===== src/rtl/sar_pkg.sv =====
// sar_pkg: state encoding and index-width helper shared by the SAR search controller and its settle counter
package sar_pkg;
  typedef enum logic [1:0] {IDLE = 2'd0, TRIAL = 2'd1, DONE = 2'd2} sar_state_t;
  function automatic int idx_bits(input int w);
    return (w > 1) ? $clog2(w) : 1;
  endfunction
  localparam int SAR_IDX_W = idx_bits(2);
endpackage


===== src/rtl/sar_settle_counter.sv =====
// sar_settle_counter: counts hold cycles of a trial; ports clk, rst_n (async low), clr, en in; last out when count reaches SETTLE_CYCLES-1
module sar_settle_counter
  import sar_pkg::*;
#(
  parameter int SETTLE_CYCLES = 1
) (
  input  logic clk,
  input  logic rst_n,
  input  logic clr,
  input  logic en,
  output logic last
);
  localparam int CW = idx_bits(SETTLE_CYCLES);
  logic [CW-1:0] cnt;
  always_ff @(posedge clk or negedge rst_n)
    if (!rst_n) cnt <= '0;
    else if (clr) cnt <= '0;
    else if (en) cnt <= cnt + 1'b1;
  assign last = cnt == CW'(SETTLE_CYCLES - 1);
endmodule


===== src/rtl/sar_search_controller.sv =====
// sar_search_controller: MSB-first successive-approximation search driving an external comparator; ports clk, rst_n (async low), start, cmp_gt in; trial, busy, done, result out; macro SAR_RESTART_EN lets start restart a running search
module sar_search_controller
  import sar_pkg::*;
#(
  parameter int WIDTH         = 2,
  parameter int SETTLE_CYCLES = 1
) (
  input  logic             clk,
  input  logic             rst_n,
  input  logic             start,
  input  logic             cmp_gt,
  output logic [WIDTH-1:0] trial,
  output logic             busy,
  output logic             done,
  output logic [WIDTH-1:0] result
);
  localparam int IW = idx_bits(WIDTH);
  sar_state_t       state;
  logic [IW-1:0]    idx;
  logic             last;
  logic             restart;
  logic [WIDTH-1:0] msb;
  logic [WIDTH-1:0] dec_trial;
  assign msb = WIDTH'(1) << (WIDTH - 1);
`ifdef SAR_RESTART_EN
  assign restart = start && state == TRIAL;
`else
  assign restart = 1'b0;
`endif
  // trial after the decision edge: drop the current bit if too big, then try the next lower bit
  always_comb begin
    dec_trial = trial;
    if (cmp_gt) dec_trial[idx] = 1'b0;
    if (idx != '0) dec_trial[idx - 1'b1] = 1'b1;
  end
  sar_settle_counter #(.SETTLE_CYCLES(SETTLE_CYCLES)) u_settle (
    .clk  (clk),
    .rst_n(rst_n),
    .clr  (state != TRIAL || last || restart),
    .en   (state == TRIAL),
    .last (last)
  );
  always_ff @(posedge clk or negedge rst_n)
    if (!rst_n) begin
      state  <= IDLE;
      trial  <= '0;
      result <= '0;
      busy   <= 1'b0;
      done   <= 1'b0;
      idx    <= IW'(WIDTH - 1);
    end else begin
      done <= 1'b0;
      if ((state != TRIAL && start) || restart) begin
        state <= TRIAL;
        trial <= msb;
        idx   <= IW'(WIDTH - 1);
        busy  <= 1'b1;
      end else if (state == TRIAL) begin
        if (last) begin
          trial <= dec_trial;
          if (idx != '0) idx <= idx - 1'b1;
          else begin
            result <= dec_trial;
            done   <= 1'b1;
            busy   <= 1'b0;
            state  <= DONE;
          end
        end
      end else state <= IDLE;
    end
endmodule

===== config.mk =====
export PLATFORM = asap7
export DESIGN_NAME = sar_search_controller
export DESIGN_NICKNAME = d
export VERILOG_FILES = /design/src/rtl/sar_pkg.sv /design/src/rtl/sar_settle_counter.sv /design/src/rtl/sar_search_controller.sv
export SDC_FILE = /design/constraint.sdc
export NUM_CORES = 1
export LEC_CHECK = 0
export ABC_CLOCK_PERIOD_IN_PS = 370
export BUFFER_PORTS_ARGS = -buffer_cell BUFx2_ASAP7_75t_R
export CAP_MARGIN = 20
export CORE_AREA = 2.5 2.5 6.6 6.8
export CORNER = WC
export CTS_CLUSTER_DIAMETER = 8
export DETAILED_ROUTE_END_ITERATION = 8
export DIE_AREA = 0 0 9.1 9.3
export PLACE_DENSITY = 0.68
export SLEW_MARGIN = 20
export SYNTH_ARGS = -nofsm -noshare
export SYNTH_HDL_FRONTEND = slang
export SYNTH_SLANG_ARGS = --single-unit
export TNS_END_PERCENT = 30

===== constraint.sdc =====
# times in ps, capacitances in fF
create_clock -name clk -period 370 [get_ports clk]
set_clock_uncertainty 10 [all_clocks]
set_input_delay 111 -clock clk [delete_from_list [all_inputs] [get_ports clk]]
set_output_delay 111 -clock clk [all_outputs]
set_load 2 [all_outputs]

===== asap7_excerpts/config.mk =====
# From asap7/config.mk (excerpt)
# The design's config.mk overrides what is set with ?=.
export DONT_USE_CELLS          = *x1p*_ASAP7* *xp*_ASAP7*
export DONT_USE_CELLS          += SDF* ICG*
export IO_PLACER_H             ?= M4
export IO_PLACER_V             ?= M5
export PLACE_DENSITY ?= 0.60
export MIN_ROUTING_LAYER       ?= M2
export MIN_CLK_ROUTING_LAYER   ?= M4
export MAX_ROUTING_LAYER       ?= M7

===== asap7_excerpts/tech.lef =====
# From asap7/lef/asap7_tech_1x_201209.lef (excerpt)
LAYER M1
  TYPE ROUTING ;
  DIRECTION VERTICAL ;
  PITCH 0.036 ;
  WIDTH 0.018 ;
END M1
LAYER M2
  TYPE ROUTING ;
  DIRECTION HORIZONTAL ;
  WIDTH 0.018 ;
  PITCH 0.045 0.036 ;
END M2
LAYER M3
  TYPE ROUTING ;
  DIRECTION VERTICAL ;
  PITCH 0.036 ;
  WIDTH 0.018 ;
END M3
LAYER M4
  TYPE ROUTING ;
  DIRECTION HORIZONTAL ;
  PITCH 0.048 ;
  WIDTH 0.024 ;
END M4
LAYER M5
  TYPE ROUTING ;
  DIRECTION VERTICAL ;
  PITCH 0.048 ;
  WIDTH 0.024 ;
END M5
LAYER M6
  TYPE ROUTING ;
  DIRECTION HORIZONTAL ;
  PITCH 0.064 ;
  WIDTH 0.032 ;
END M6
LAYER M7
  TYPE ROUTING ;
  DIRECTION VERTICAL ;
  PITCH 0.064 ;
  WIDTH 0.032 ;
  TYPE ROUTING ;
  DIRECTION VERTICAL ;
END M7
# From asap7/lef/asap7sc7p5t_28_R_1x_220121a.lef (excerpt)
SITE asap7sc7p5t
  CLASS CORE ;
  SIZE 0.054 BY 0.270 ;
END asap7sc7p5t

===== asap7_excerpts/setRC.tcl =====
# From asap7/setRC.tcl (excerpt)
# Resistance in kohm and capacitance in fF, per um of wire. Final timing uses extracted values instead.
set_layer_rc -layer M2 -resistance 4.62311E-02 -capacitance 1.84542E-01
set_layer_rc -layer M3 -resistance 3.63251E-02 -capacitance 1.53955E-01
set_layer_rc -layer M4 -resistance 2.03083E-02 -capacitance 1.89434E-01
set_layer_rc -layer M5 -resistance 1.93005E-02 -capacitance 1.71593E-01
set_layer_rc -layer M6 -resistance 1.18619E-02 -capacitance 1.76146E-01
set_layer_rc -layer M7 -resistance 1.25311E-02 -capacitance 1.47030E-01
set_wire_rc -signal -resistance 3.23151E-02 -capacitance 1.73323E-01
set_wire_rc -clock -resistance 5.13971E-02 -capacitance 1.44549E-01

===== asap7_excerpts/cells.lib =====
/* Excerpt of the cell library that the flow read, with its values unchanged. Cells: for some kinds
   of gate, the type with the most total area after synthesis of run 1. Some cells of the worst
   setup path after layout of run 1 are included. Some of that path's arcs have their delay table,
   in full. All files have the units and conditions of the first. Everything else is left out. */
/* asap7/lib/NLDM/asap7sc7p5t_INVBUF_RVT_SS_nldm_220122.lib.gz */
library (asap7sc7p5t_INVBUF_RVT_SS_nldm_211120) {
  delay_model : table_lookup;
  capacitive_load_unit (1,ff);
  leakage_power_unit : "1pW";
  time_unit : "1ps";
  voltage_unit : "1V";
  input_threshold_pct_fall : 50;
  input_threshold_pct_rise : 50;
  nom_temperature : 100;
  nom_voltage : 0.63;
  output_threshold_pct_fall : 50;
  output_threshold_pct_rise : 50;
  slew_lower_threshold_pct_fall : 10;
  slew_lower_threshold_pct_rise : 10;
  slew_upper_threshold_pct_fall : 90;
  slew_upper_threshold_pct_rise : 90;
  operating_conditions (PVT_0P63V_100C) {
    process : 1;
    temperature : 100;
    voltage : 0.63;
  }
  lu_table_template (delay_template_7x7_x1) {
    variable_1 : input_net_transition;
    variable_2 : total_output_net_capacitance;
  }
  cell (BUFx2_ASAP7_75t_R) {
    area : 0.0729;
    pin (Y) {
      direction : output;
      function : "A";
      timing () {
        related_pin : "A";
        timing_sense : positive_unate;
        timing_type : combinational;
        cell_rise (delay_template_7x7_x1) {
          index_1 ("5, 10, 20, 40, 80, 160, 320");
          index_2 ("1.44, 2.88, 5.76, 11.52, 23.04, 46.08, 92.16");
          values ( \
            "24.4071, 29.7048, 39.3654, 58.0474, 95.0163, 168.819, 316.285", \
            "26.3042, 31.6256, 41.1868, 59.9505, 96.839, 170.67, 318.201", \
            "29.897, 35.1704, 44.8399, 63.53, 100.531, 174.337, 321.807", \
            "36.702, 41.9959, 51.6744, 70.2806, 107.291, 181.112, 328.579", \
            "46.8935, 52.3365, 62.1418, 80.8792, 117.768, 191.583, 339.081", \
            "60.9308, 66.7068, 76.5867, 95.437, 132.318, 205.994, 353.48", \
            "79.8397, 86.3696, 96.8407, 115.442, 152.355, 226.391, 373.977" \
          );
        }
      }
    }
    pin (A) {
      direction : input;
      capacitance : 0.5065;
    }
  }
  cell (INVx1_ASAP7_75t_R) {
    area : 0.04374;
    leakage_power () {
      value : 707.158;
    }
    pin (Y) {
      direction : output;
      function : "!A";
      timing () {
        related_pin : "A";
        timing_sense : negative_unate;
        timing_type : combinational;
        cell_rise (delay_template_7x7_x1) {
          index_1 ("5, 10, 20, 40, 80, 160, 320");
          index_2 ("0.72, 1.44, 2.88, 5.76, 11.52, 23.04, 46.08");
          values ( \
            "9.93603, 14.6233, 23.8787, 42.3144, 79.1168, 152.711, 299.817", \
            "11.7055, 16.4251, 25.6911, 44.1006, 80.8881, 154.471, 301.598", \
            "15.21, 20.0288, 29.3156, 47.7034, 84.4857, 158.116, 305.027", \
            "20.1677, 26.8262, 36.9058, 55.3468, 92.0173, 165.379, 312.396", \
            "26.7299, 36.0015, 49.924, 70.5385, 107.323, 180.453, 327.172", \
            "35.0102, 47.861, 67.3146, 96.2208, 137.845, 211.234, 357.597", \
            "45.5214, 63.2034, 89.6068, 130.32, 188.379, 272.288, 419.513" \
          );
        }
      }
    }
    pin (A) {
      direction : input;
      capacitance : 0.578766;
    }
  }
}
/* asap7/lib/NLDM/asap7sc7p5t_SEQ_RVT_SS_nldm_220123.lib */
library (asap7sc7p5t_SEQ_RVT_SS_nldm_220123) {
  lu_table_template (delay_template_7x7) {
    variable_1 : input_net_transition;
    variable_2 : total_output_net_capacitance;
  }
  cell (DFFASRHQNx1_ASAP7_75t_R) {
    area : 0.37908;
    leakage_power () {
      value : 4004.39;
    }
    pin (QN) {
      direction : output;
      function : "IQN";
      timing () {
        related_pin : "CLK";
        timing_sense : non_unate;
        timing_type : rising_edge;
        cell_fall (delay_template_7x7) {
          index_1 ("5, 10, 20, 40, 80, 160, 320");
          index_2 ("0.72, 1.44, 2.88, 5.76, 11.52, 23.04, 46.08");
          values ( \
            "80.3453, 89.6984, 103.894, 124.444, 157.11, 215.258, 327.35", \
            "82.1774, 91.5516, 105.75, 126.286, 158.988, 217.08, 329.112", \
            "85.879, 95.2297, 109.433, 129.978, 162.66, 220.817, 332.963", \
            "92.7843, 102.134, 116.347, 136.878, 169.595, 227.733, 339.94", \
            "103.8, 113.186, 127.4, 147.952, 180.674, 238.76, 350.848", \
            "119.48, 128.851, 143.06, 163.615, 196.357, 254.443, 366.515", \
            "141.763, 151.05, 165.217, 185.76, 218.484, 276.574, 388.898" \
          );
        }
      }
    }
    pin (CLK) {
      direction : input;
      capacitance : 0.433982;
    }
    pin (D) {
      direction : input;
      capacitance : 0.527811;
    }
    pin (RESETN) {
      direction : input;
      capacitance : 0.704025;
    }
    pin (SETN) {
      direction : input;
      capacitance : 1.02641;
    }
    ff (IQN,IQNN) {
      clear : "!SETN";
      clocked_on : "CLK";
      next_state : "!D";
      preset : "!RESETN";
    }
  }
}
/* asap7/lib/NLDM/asap7sc7p5t_SIMPLE_RVT_SS_nldm_211120.lib.gz */
library (asap7sc7p5t_SIMPLE_RVT_SS_nldm_211120) {
  cell (AND3x1_ASAP7_75t_R) {
    area : 0.08748;
    leakage_power () {
      value : 1507.8;
    }
    pin (Y) {
      direction : output;
      function : "(A * B * C)";
    }
    pin (A) {
      direction : input;
      capacitance : 0.548668;
    }
    pin (B) {
      direction : input;
      capacitance : 0.511133;
    }
    pin (C) {
      direction : input;
      capacitance : 0.510343;
    }
  }
  cell (NAND2x1_ASAP7_75t_R) {
    area : 0.08748;
    leakage_power () {
      value : 1019.9;
    }
    pin (Y) {
      direction : output;
      function : "(!A) + (!B)";
    }
    pin (A) {
      direction : input;
      capacitance : 0.924899;
    }
    pin (B) {
      direction : input;
      capacitance : 0.924444;
    }
  }
}

# Use of the excerpt's cells after synthesis of run 1
# synth_cells_by_type
cell_type	count	area_um2
DFFASRHQNx1	9	3.412
INVx1	9	0.394
AND3x1	3	0.262
NAND2x1	3	0.262
types not in the excerpt (12)	15	1.545
all cells	39	5.876

# Slew, load and delay along the final worst setup path of run 1
# With extracted wires. A load is pins plus wire; the timer also models wire resistance, so a delay can differ from the table's value at that load.
# layout_path_start
kind	register -> output
launch_clk_at_ps	55.1
# layout_path_arcs
cell_type	arc	edges	input_wire_delay_ps	input_transition_ps	fanout	output_load_fF	cell_delay_ps
DFFASRHQNx1	CLK->QN	rise->fall	0.0	25.5	3	2.89	111.3
INVx1	A->Y	fall->rise	0.2	60.3	2	1.21	28.9
BUFx2	A->Y	rise->rise	0.1	34.0	1	2.25	37.5
# layout_path_end
arrival_ps	233.3
required_time_ps	249.0
setup_slack_ps	15.7

==> results of run 1 <==
registers in the layout, indices dropped and copies added, names as in the netlist:
name,cells
result,2
state,2
trial,2
busy,1
done,1
idx,1
layout by cell type, fill, tap and decap left out:
| master | instances |
|---|---|
| BUFx2 | 13 |
| AOI22x1 | 1 |
| INVx1 | 9 |
| DFFASRHQNx1 | 9 |
| AND3x1 | 3 |
| OR4x2 | 1 |
| OA21x2 | 2 |
| OR2x2 | 2 |
| AOI21x1 | 1 |
| OR4x1 | 1 |
| AO21x1 | 2 |
| NAND2x1 | 3 |
| TIEHIx1 | 9 |
| AO22x1 | 1 |
| INVx3 | 1 |
| OAI21x1 | 1 |
area by class of cell:
type                            instances  area, um2  area share (%)
Sequential cell                         9       3.41            43.2
Tie cell                                9      0.394            4.98
Tap cell                               30      0.875            11.1
Clock buffer                            4      0.292            3.69
Inverter                               10      0.467            5.90
Timing Repair Buffer                    9      0.656            8.30
Multi-Input combinational cell         18       1.81            22.9
worst max-delay path by stage:
stage	depth (start not counted)	to
2_1_floorplan	3	result[0]
6_report	2	trial[1]
5_1_grt	2	trial[1]
3_5_place_dp	4	result[0]
3_3_place_gp	4	result[0]
4_1_cts	2	trial[1]
metrics by stage:
stage / power, mW / hold slack [ps] / worst slack, ps / util (%)
3_3_place_gp: 0.0954 / 71.5 / 58.3 / 46.4
5_1_grt: 0.116 / 40.4 / 5.65 / 48.2
6_report: 0.110 / 42.7 / 15.7 / 48.2
2_1_floorplan: 0.0859 / 58.2 / 91.2 / -
4_1_cts: 0.112 / 42.5 / 12.8 / 48.2
3_5_place_dp: 0.0958 / 73.4 / 57.1 / 46.4
synthesized netlist by cell type:
cell         number
OAI21x1           1
TIEHIx1           1
NAND2x1           3
AND3x1            3
OR4x2             1
DFFASRHQNx1       9
INVx3             1
INVx1             9
OA21x2            2
AO21x1            2
AOI22x1           1
AOI21x1           1
OR4x1             1
AO22x1            1
BUFx6f            1
OR2x2             2
worst max-delay path, cell delays in order, from the launching register on:
cell         delay (ps)
DFFASRHQNx1         111
INVx1                29
BUFx2                38
cell families (layout without fill, tap and decap cells):
family / count (synthesis) / after routing / share of synthesized area [%]
buf+inv: 11 / 23 / 10.4
compound gates: 8 / 8 / 15.1
flops: 9 / 9 / 58.1
simple gates: 10 / 10 / 15.6
other cells: 1 / 9 / 0.744
where the power goes:
| group | switching [mW] | total (mW) | internal (mW) | leakage (nW) |
|---|---|---|---|---|
| Sequential | 0.00920 | 0.0486 | 0.0394 | 22.1 |
| Combinational | 0.0243 | 0.0460 | 0.0217 | 35.7 |
| Clock | 0.00721 | 0.0157 | 0.00848 | 3.77 |
routing by layer:
metal	up-vias	global-route usage, %	part of all wire, %
M1	152	-	-
M2	206	3.65	38
M3	27	2.61	40
M4	11	0.893	11
M5	0	1.39	9.4
M6	0	0	0
M7	-	0	0
==> reports/metrics.csv, run 1 <==
stage,metric,value,unit
critical_path,worstRegToRegCells,3,
die,num_rows,15,
critical_path,crit_path_start_kind,flop,
critical_path,critPathKind,reg -> out,
placed_design,io_buffers,9,
routing,drt-pass1-iter-count,2,
timing,fmax,2820,MHz
final_layout,fin_nets,64,
global_routing,grt_max_degree,10,
final_layout,nFillCells,98,
critical_path,cp.required,249,ps
logic_synthesis,post-synth-top-area-cell,DFFASRHQNx1,
clock_tree,insertion_delay,55,ps
timing,rsz0062_at_grt,false,
routing,viasPerCell,4.45,
placed_design,dp_cells,85,
global_routing,grt_pass1_vias,381,
die,num_io_pins,10,
die,die_w,9.10,um
timing,slew_headroom,76.9,%
routing,routedWlPerCell,1.19,um
timing,period_minus_slack,354,ps
die,die_y,9.30,um
power,p_leak,61.7,nW
timing,tightest_slew,73.9,ps
routing,m4_length,12,um
clock_tree,cts_buffers,3,
final_layout,fin_cells,89,
critical_path,regToRegStartpoint,trial[0],
clock_tree,htreeDepth,1,
run_status,run_status,"complete, no violations",
logic_synthesis,netlist_area,5.88,um2
routing,wl_m3,42,um
placed_design,hpwl,87.3,um
clock_tree,postCtsSetupBuffers,0,
logic_synthesis,synth_top_area_share,58.1,%
power,ir_worst_vdd,3420,uV
clock_tree,clkSinkCount,9,
critical_path,arrival,233,ps
final_layout,design_area,7.90,um2
logic_synthesis,avgSynthCellArea,0.151,um2
routing,drt-initial-drc-count,8,
final_layout,antenna_cells,0,
logic_synthesis,ys_seq_elements,9,
min_path,hp-class,in -> async,
logic_synthesis,synth-seq-area-share,58.1,%
timing,hold_viol_final,0,
timing,slew_violations,0,
logic_synthesis,ys_types,16,
placed_design,place_area,7.61,um2
die,die_area,84.6,um2
clock_tree,root_buffer,BUFx2,
die,start_util,35.8,%
global_routing,gr-total-overflow,0,
routing,wl_m2,40,um
clock_tree,tritoncts,built,
critical_path,rrSetupSlack,91,ps
critical_path,crit_fanout,3,
clock_tree,cts_resized,0,
run,max_cap_violations,0,
routing,vias,396,
clock_tree,clk_pin_slew,26,ps
power,power.density,14000,mW/mm2
clock_tree,ctsHoldBuffers,0,
routing,drc,0,
final_layout,drive_gt1_share,32.2,%
timing,period_share,95.8,%
logic_synthesis,ys.warnings.count,1,
routing,ant_nets,0,
timing,setup_tns,0,ps
logic_synthesis,synth_area_leaders,"DFFASRHQNx1 (58%), INVx1 (6.7%), AND3x1 (4.5%)",
die,coreArea,16.4,um2
final_layout,synthToLayoutAreaGrowth,34.5,%
placed_design,place.gp.congestion,0.469,
critical_path,r2r_end,result[0],
global_routing,grt_usage,1.71,%
routing,drt_wl_total,106,um
critical_path,cp-startpoint,trial[1],
timing,setup_viol,0,
critical_path,endpoint_kind,primary output,
clock_tree,clk_path_buf_depth,2,
global_routing,grt_pass1_wl,175,um
logic_synthesis,synth_cells,39,
Note: power is estimated with default switching activity, not from simulation.
==> inputs of run 2 (changes only) <==
- CORE_AREA: 2.5 2.5 6.6 6.8 -> 3 3 7.1 7.3
- DIE_AREA: 0 0 9.1 9.3 -> 0 0 10.1 10.3
==> reports/metrics.csv, run 2 (synthesis gave the netlist of run 1 again) <==
stage,metric,value,unit,change
clock_tree,cts_buffers,3,,unchanged
global_routing,grt_pass1_wl,184,um,+5.1%
die,num_rows,15,,unchanged
routing,ant_nets,0,,unchanged
final_layout,final_common_cell,BUFx2,,
final_layout,antenna_cells,0,,unchanged
clock_tree,clk_pin_slew,29,ps,+3 ps
timing,setup_viol,0,,unchanged
timing,hold_viol_final,0,,unchanged
power,power.density,14000,mW/mm2,about the same
placed_design,place_area,7.61,um2,unchanged
critical_path,cp-startpoint,trial[1],,
clock_tree,clkSinkCount,9,,unchanged
critical_path,endpoint_kind,primary output,,
final_layout,fin_nets,64,,unchanged
timing,slew_violations,0,,unchanged
routing,drt-pass1-iter-count,2,,unchanged
routing,vias,394,,-0.51%
timing,period_share,96.6,%,+0.80 points
critical_path,worstRegToRegCells,3,,unchanged
power,ir_worst_vdd,3240,uV,-5.3%
die,die_area,104,um2,+23%
power,p_leak,61.7,nW,unchanged
global_routing,gr-total-overflow,0,,unchanged
global_routing,grt_max_degree,10,,unchanged
final_layout,synthToLayoutAreaGrowth,34.5,%,unchanged
critical_path,regToRegStartpoint,trial[0],,
clock_tree,cts_resized,0,,unchanged
final_layout,top_regs,"result: 2 flops, state: 2 flops, trial: 2 flops",,
critical_path,crit_fanout,3,,unchanged
critical_path,critPathKind,reg -> out,,
global_routing,grt_pass1_vias,392,,+2.9%
run_status,run_status,"complete, no violations",,
clock_tree,insertion_delay,57,ps,about the same
routing,drt_wl_total,108,um,+1.9%
timing,slew_headroom,77.2,%,+0.34 points
clock_tree,clk_path_buf_depth,2,,unchanged
clock_tree,ctsHoldBuffers,0,,unchanged
min_path,hp-class,in -> async,,
critical_path,arrival,236,ps,+3 ps
final_layout,drive_gt1_share,32.2,%,unchanged
timing,tightest_slew,72.8,ps,-1.08 ps
critical_path,r2r_end,result[0],,
final_layout,design_area,7.90,um2,unchanged
run,max_cap_violations,0,,unchanged
die,start_util,35.8,%,unchanged
placed_design,place.gp.congestion,0.459,,-2.0%
routing,drt-initial-drc-count,9,,+1
final_layout,fin_cells,89,,unchanged
timing,period_minus_slack,357,ps,+2.95 ps
clock_tree,root_buffer,BUFx2,,
die,die_y,10.3,um,+11%
placed_design,dp_cells,85,,unchanged
placed_design,hpwl,88.7,um,+1.6%
timing,rsz0062_at_grt,false,,
clock_tree,tritoncts,built,,
die,coreArea,16.4,um2,unchanged
clock_tree,postCtsSetupBuffers,0,,unchanged
critical_path,cp.required,249,ps,about the same
routing,viasPerCell,4.43,,-0.51%
timing,setup_tns,0,ps,unchanged
clock_tree,htreeDepth,1,,unchanged
die,die_w,10.1,um,+11%
final_layout,mostFrequentLayoutCells,"BUFx2 (13), INVx1 (9), DFFASRHQNx1 (9), TIEHIx1 (9)",,
timing,fmax,2800,MHz,-0.83%
routing,drc,0,,unchanged
critical_path,crit_path_start_kind,flop,,
routing,routedWlPerCell,1.21,um,+1.9%
die,num_io_pins,10,,unchanged
critical_path,rrSetupSlack,90,ps,-2 ps
global_routing,grt_usage,1.48,%,-0.22 points
placed_design,io_buffers,9,,unchanged
==> run 2: cell counts in the layout (fill, tap and decap cells not counted) <==
Identical to the previous run, type by type.
==> run 2: per-layer routing <==
layer / global-route usage, % / up-vias / wire, um
M7: 0 / - / 0
M3: 2.24 / 17 / 43
M6: 0 / 0 / 0
M2: 2.73 / 210 / 37
M4: 1.26 / 15 / 14
M5: 1.25 / 0 / 13
M1: - / 152 / -
==> run 2: worst max path at each step <==
stage / slack, ps / depth (start not counted) / to
floorplan: 91 / 3 / result[0]
global placement: 59 / 4 / result[0]
detailed placement: 58 / 4 / result[0]
CTS: 10 / 2 / trial[1]
global route: 4 / 2 / trial[1]
finish: 13 / 2 / trial[1]
==> run 2: report_power, final <==
group	internal [mW]	leakage (nW)	switching, mW
logic	0.0217	35.7	0.0241
registers	0.0394	22.1	0.00897
clock network	0.00849	3.77	0.00762
total	0.0695	61.7	0.0407
==> run 2: layout make-up <==
type	instances	area (um2)
repair buffers	9	0.656
fillers	92	8.50
multi-input cells	18	1.81
tie cells	9	0.394
flip-flops and latches	9	3.41
inverters	10	0.467
well taps	30	0.875
clock buffers	4	0.292
==> run 2: stage by stage <==
stage	hold WS [ps]	setup WS, ps	power [mW]	utilization (%)
floorplan	58.2	91.2	0.0859	-
global placement	71.5	59.0	0.0957	46.4
detailed placement	72.3	58.2	0.0958	46.4
CTS	39.9	9.72	0.112	48.2
global route	39.2	4.17	0.117	48.2
finish	40.5	12.7	0.110	48.2
==> run 2: critical path: stages, from the launching register on <==
cell and delay, ps:
DFFASRHQNx1 112, INVx1 30, BUFx2 38
==> inputs of run 3 (changes only) <==
- ABC_AREA: default -> 1
- PLACE_DENSITY: 0.68 -> 0.72
==> reports/metrics.csv, run 3 <==
stage,metric,value,unit,change
clock_tree,root_buffer,BUFx2,,
clock_tree,tritoncts,built,,
placed_design,place.gp.congestion,0.457,,-0.48%
routing,wl_m3,42,um,-2.3%
global_routing,grt_pass1_vias,374,,-4.6%
final_layout,drive_gt1_share,30.8,%,-1.4 points
critical_path,crit_fanout,3,,unchanged
critical_path,critPathKind,reg -> out,,
global_routing,grt_usage,1.43,%,-0.052 points
timing,hold_viol_final,0,,unchanged
die,die_w,10.1,um,unchanged
final_layout,multi_input_area,2.22,um2,+23%
power,power.density,14300,mW/mm2,+2.3%
final_layout,antenna_cells,0,,unchanged
logic_synthesis,synth-seq-area-share,52.7,%,-5.4 points
logic_synthesis,synth_cells,45,,+15%
die,coreArea,16.4,um2,unchanged
power,ir_worst_vdd,3730,uV,+15%
timing,tightest_slew,103,ps,+29.8 ps
final_layout,fin_nets,70,,+9.4%
logic_synthesis,avgSynthCellArea,0.144,um2,-4.5%
clock_tree,ctsHoldBuffers,0,,unchanged
die,num_io_pins,10,,unchanged
logic_synthesis,synth_area_leaders,"DFFASRHQNx1 (53%), NOR2x1 (8.1%), OAI21x1 (7.2%)",,
power,p_leak,61.8,nW,+0.17%
clock_tree,cts_resized,0,,unchanged
timing,rsz0062_at_grt,false,,
final_layout,mostFrequentLayoutCells,"BUFx2 (13), DFFASRHQNx1 (9), TIEHIx1 (9), INVx1 (8), NOR2x1 (6)",,
logic_synthesis,ys_types,14,,-2
routing,drc,0,,unchanged
routing,m4_length,15,um,+7.1%
logic_synthesis,ys_seq_elements,9,,unchanged
final_layout,synthToLayoutAreaGrowth,31.3,%,
global_routing,grt_pass1_wl,173,um,-6.0%
critical_path,endpoint_kind,primary output,,
global_routing,gr-total-overflow,0,,unchanged
clock_tree,clk_path_buf_depth,2,,unchanged
logic_synthesis,ys.warnings.count,1,,unchanged
critical_path,cp.required,249,ps,about the same
routing,vias,371,,-5.8%
logic_synthesis,synth_top_area_share,52.7,%,-5.4 points
routing,drt-initial-drc-count,11,,+2
logic_synthesis,synth-simple-area-share,22.1,%,+6.4 points
clock_tree,insertion_delay,56,ps,about the same
timing,period_share,93.1,%,-3.4 points
final_layout,final_util,51.8,%,+3.6 points
clock_tree,clkSinkCount,9,,unchanged
timing,finalWorstSetupSlack,25.4,ps,+12.6 ps
timing,period_minus_slack,345,ps,-12.6 ps
die,die_y,10.3,um,unchanged
logic_synthesis,netlist_area,6.47,um2,+10%
die,num_rows,15,,unchanged
clock_tree,htreeDepth,1,,unchanged
final_layout,nFillCells,94,,+2.2%
critical_path,crit_path_start_kind,flop,,
final_layout,top_regs,"result: 2 flops, state: 2 flops, trial: 2 flops",,
clock_tree,cts_buffers,3,,unchanged
timing,slew_headroom,67.9,%,-9.3 points
timing,fmax,2900,MHz,+3.7%
clock_tree,postCtsSetupBuffers,0,,unchanged
logic_synthesis,ys_async_sr_fraction,100,%,unchanged
die,die_area,104,um2,unchanged
routing,viasPerCell,3.91,,-12%
run,max_cap_violations,0,,unchanged
clock_tree,clk_pin_slew,26,ps,-3 ps
timing,slew_violations,0,,unchanged
logic_synthesis,synthAdderAreaFrac,0,%,unchanged
timing,setup_viol,0,,unchanged
critical_path,arrival,224,ps,-13 ps
logic_synthesis,synth_xor_area_share,0,%,unchanged
routing,ant_nets,0,,unchanged
placed_design,hpwl,89.8,um,+1.2%
global_routing,grt_max_degree,10,,unchanged
min_path,hp-class,in -> async,,
routing,drt-pass1-iter-count,2,,unchanged
die,start_util,39.5,%,+3.6 points
logic_synthesis,synth_comb_area_leader,simple AND/OR/NAND/NOR gates,,
final_layout,final_common_cell,BUFx2,,
routing,drt_wl_total,105,um,-2.8%
placed_design,io_buffers,9,,unchanged
logic_synthesis,synth-main-ff-cell,DFFASRHQNx1,,
final_layout,regArea,3.41,um2,unchanged
timing,setup_tns,0,ps,unchanged
logic_synthesis,post-synth-top-area-cell,DFFASRHQNx1,,
placed_design,pre_cts_slack,91.5,ps,+33.3 ps
run_status,run_status,"complete, no violations",,
logic_synthesis,ys_top_cells_by_count,"DFFASRHQNx1 (9), INVx1 (8), NOR2x1 (6)",,
logic_synthesis,yosysMostFrequentCell,DFFASRHQNx1,,
routing,routedWlPerCell,1.11,um,-8.9%
routing,wl_m2,39,um,+5.4%
logic_synthesis,synth_compound_area_share,12.2,%,-3.0 points
## run 3: changes by cell type after synthesis, moves of 2 or more
cell	before	now
OAI21x1	1	4
AND3x1	3	0
INVx2	0	4
OR2x2	2	0
OA21x2	2	0
NOR2x1	0	6
NAND3x1	0	2
## run 3: routing by layer
layer | global-route usage [%] | vias to the layer above | part of all wire (%)
M1 | - | 159 | -
M2 | 2.56 | 188 | 37
M3 | 2.33 | 17 | 40
M4 | 0.904 | 7 | 14
M5 | 1.37 | 0 | 6.7
M6 | 0 | 0 | 0
M7 | 0 | - | 0
## run 3: critical path, cell delays in order (launching register included)
cell and delay, ps:
DFFASRHQNx1 110, INVx1 22, BUFx2 35
## run 3: final timing paths
check	start	to	slack, ps	depth (start not counted)
setup / recovery	trial[0]	trial[0]	25	2
hold / removal	rst_n	result[1]	43	1
setup reg to reg	idx	busy	88	3
hold reg to reg	trial[0]	trial[0]	82	1
max in group asynchronous	rst_n	idx	265	1
min in group clk	trial[0]	trial[0]	82	1
## run 3: cell families after synthesis
kind of cell | after synthesis
buf+inv | 14
flops | 9
simple gates | 14
other cells | 1
compound gates | 7
## run 3: metrics by stage
step | hold WS, ps | cell area, um2 | instances | total power, mW
global route | 39.1 | 8.50 | 95 | 0.128
floorplan | 58.2 | 6.82 | 53 | 0.0973
detailed placement | 81.9 | 8.21 | 91 | 0.108
global placement | 81.8 | 8.21 | 91 | 0.108
finish | 42.6 | 8.50 | 95 | 0.121
CTS | 40.6 | 8.50 | 95 | 0.124
## run 3: cell type report
type                            instances  area share, %
Tap cell                               30           10.3
Inverter                               13           7.72
Timing Repair Buffer                    9           7.72
Tie cell                                9           4.63
Clock buffer                            4           3.43
Multi-Input combinational cell         21           26.1
Sequential cell                         9           40.1
## run 3: power breakdown
group	internal (mW)	leakage, nW	switching [mW]
registers	0.0388	21.7	0.00958
logic	0.0223	36.3	0.0349
clock network	0.00848	3.77	0.00725
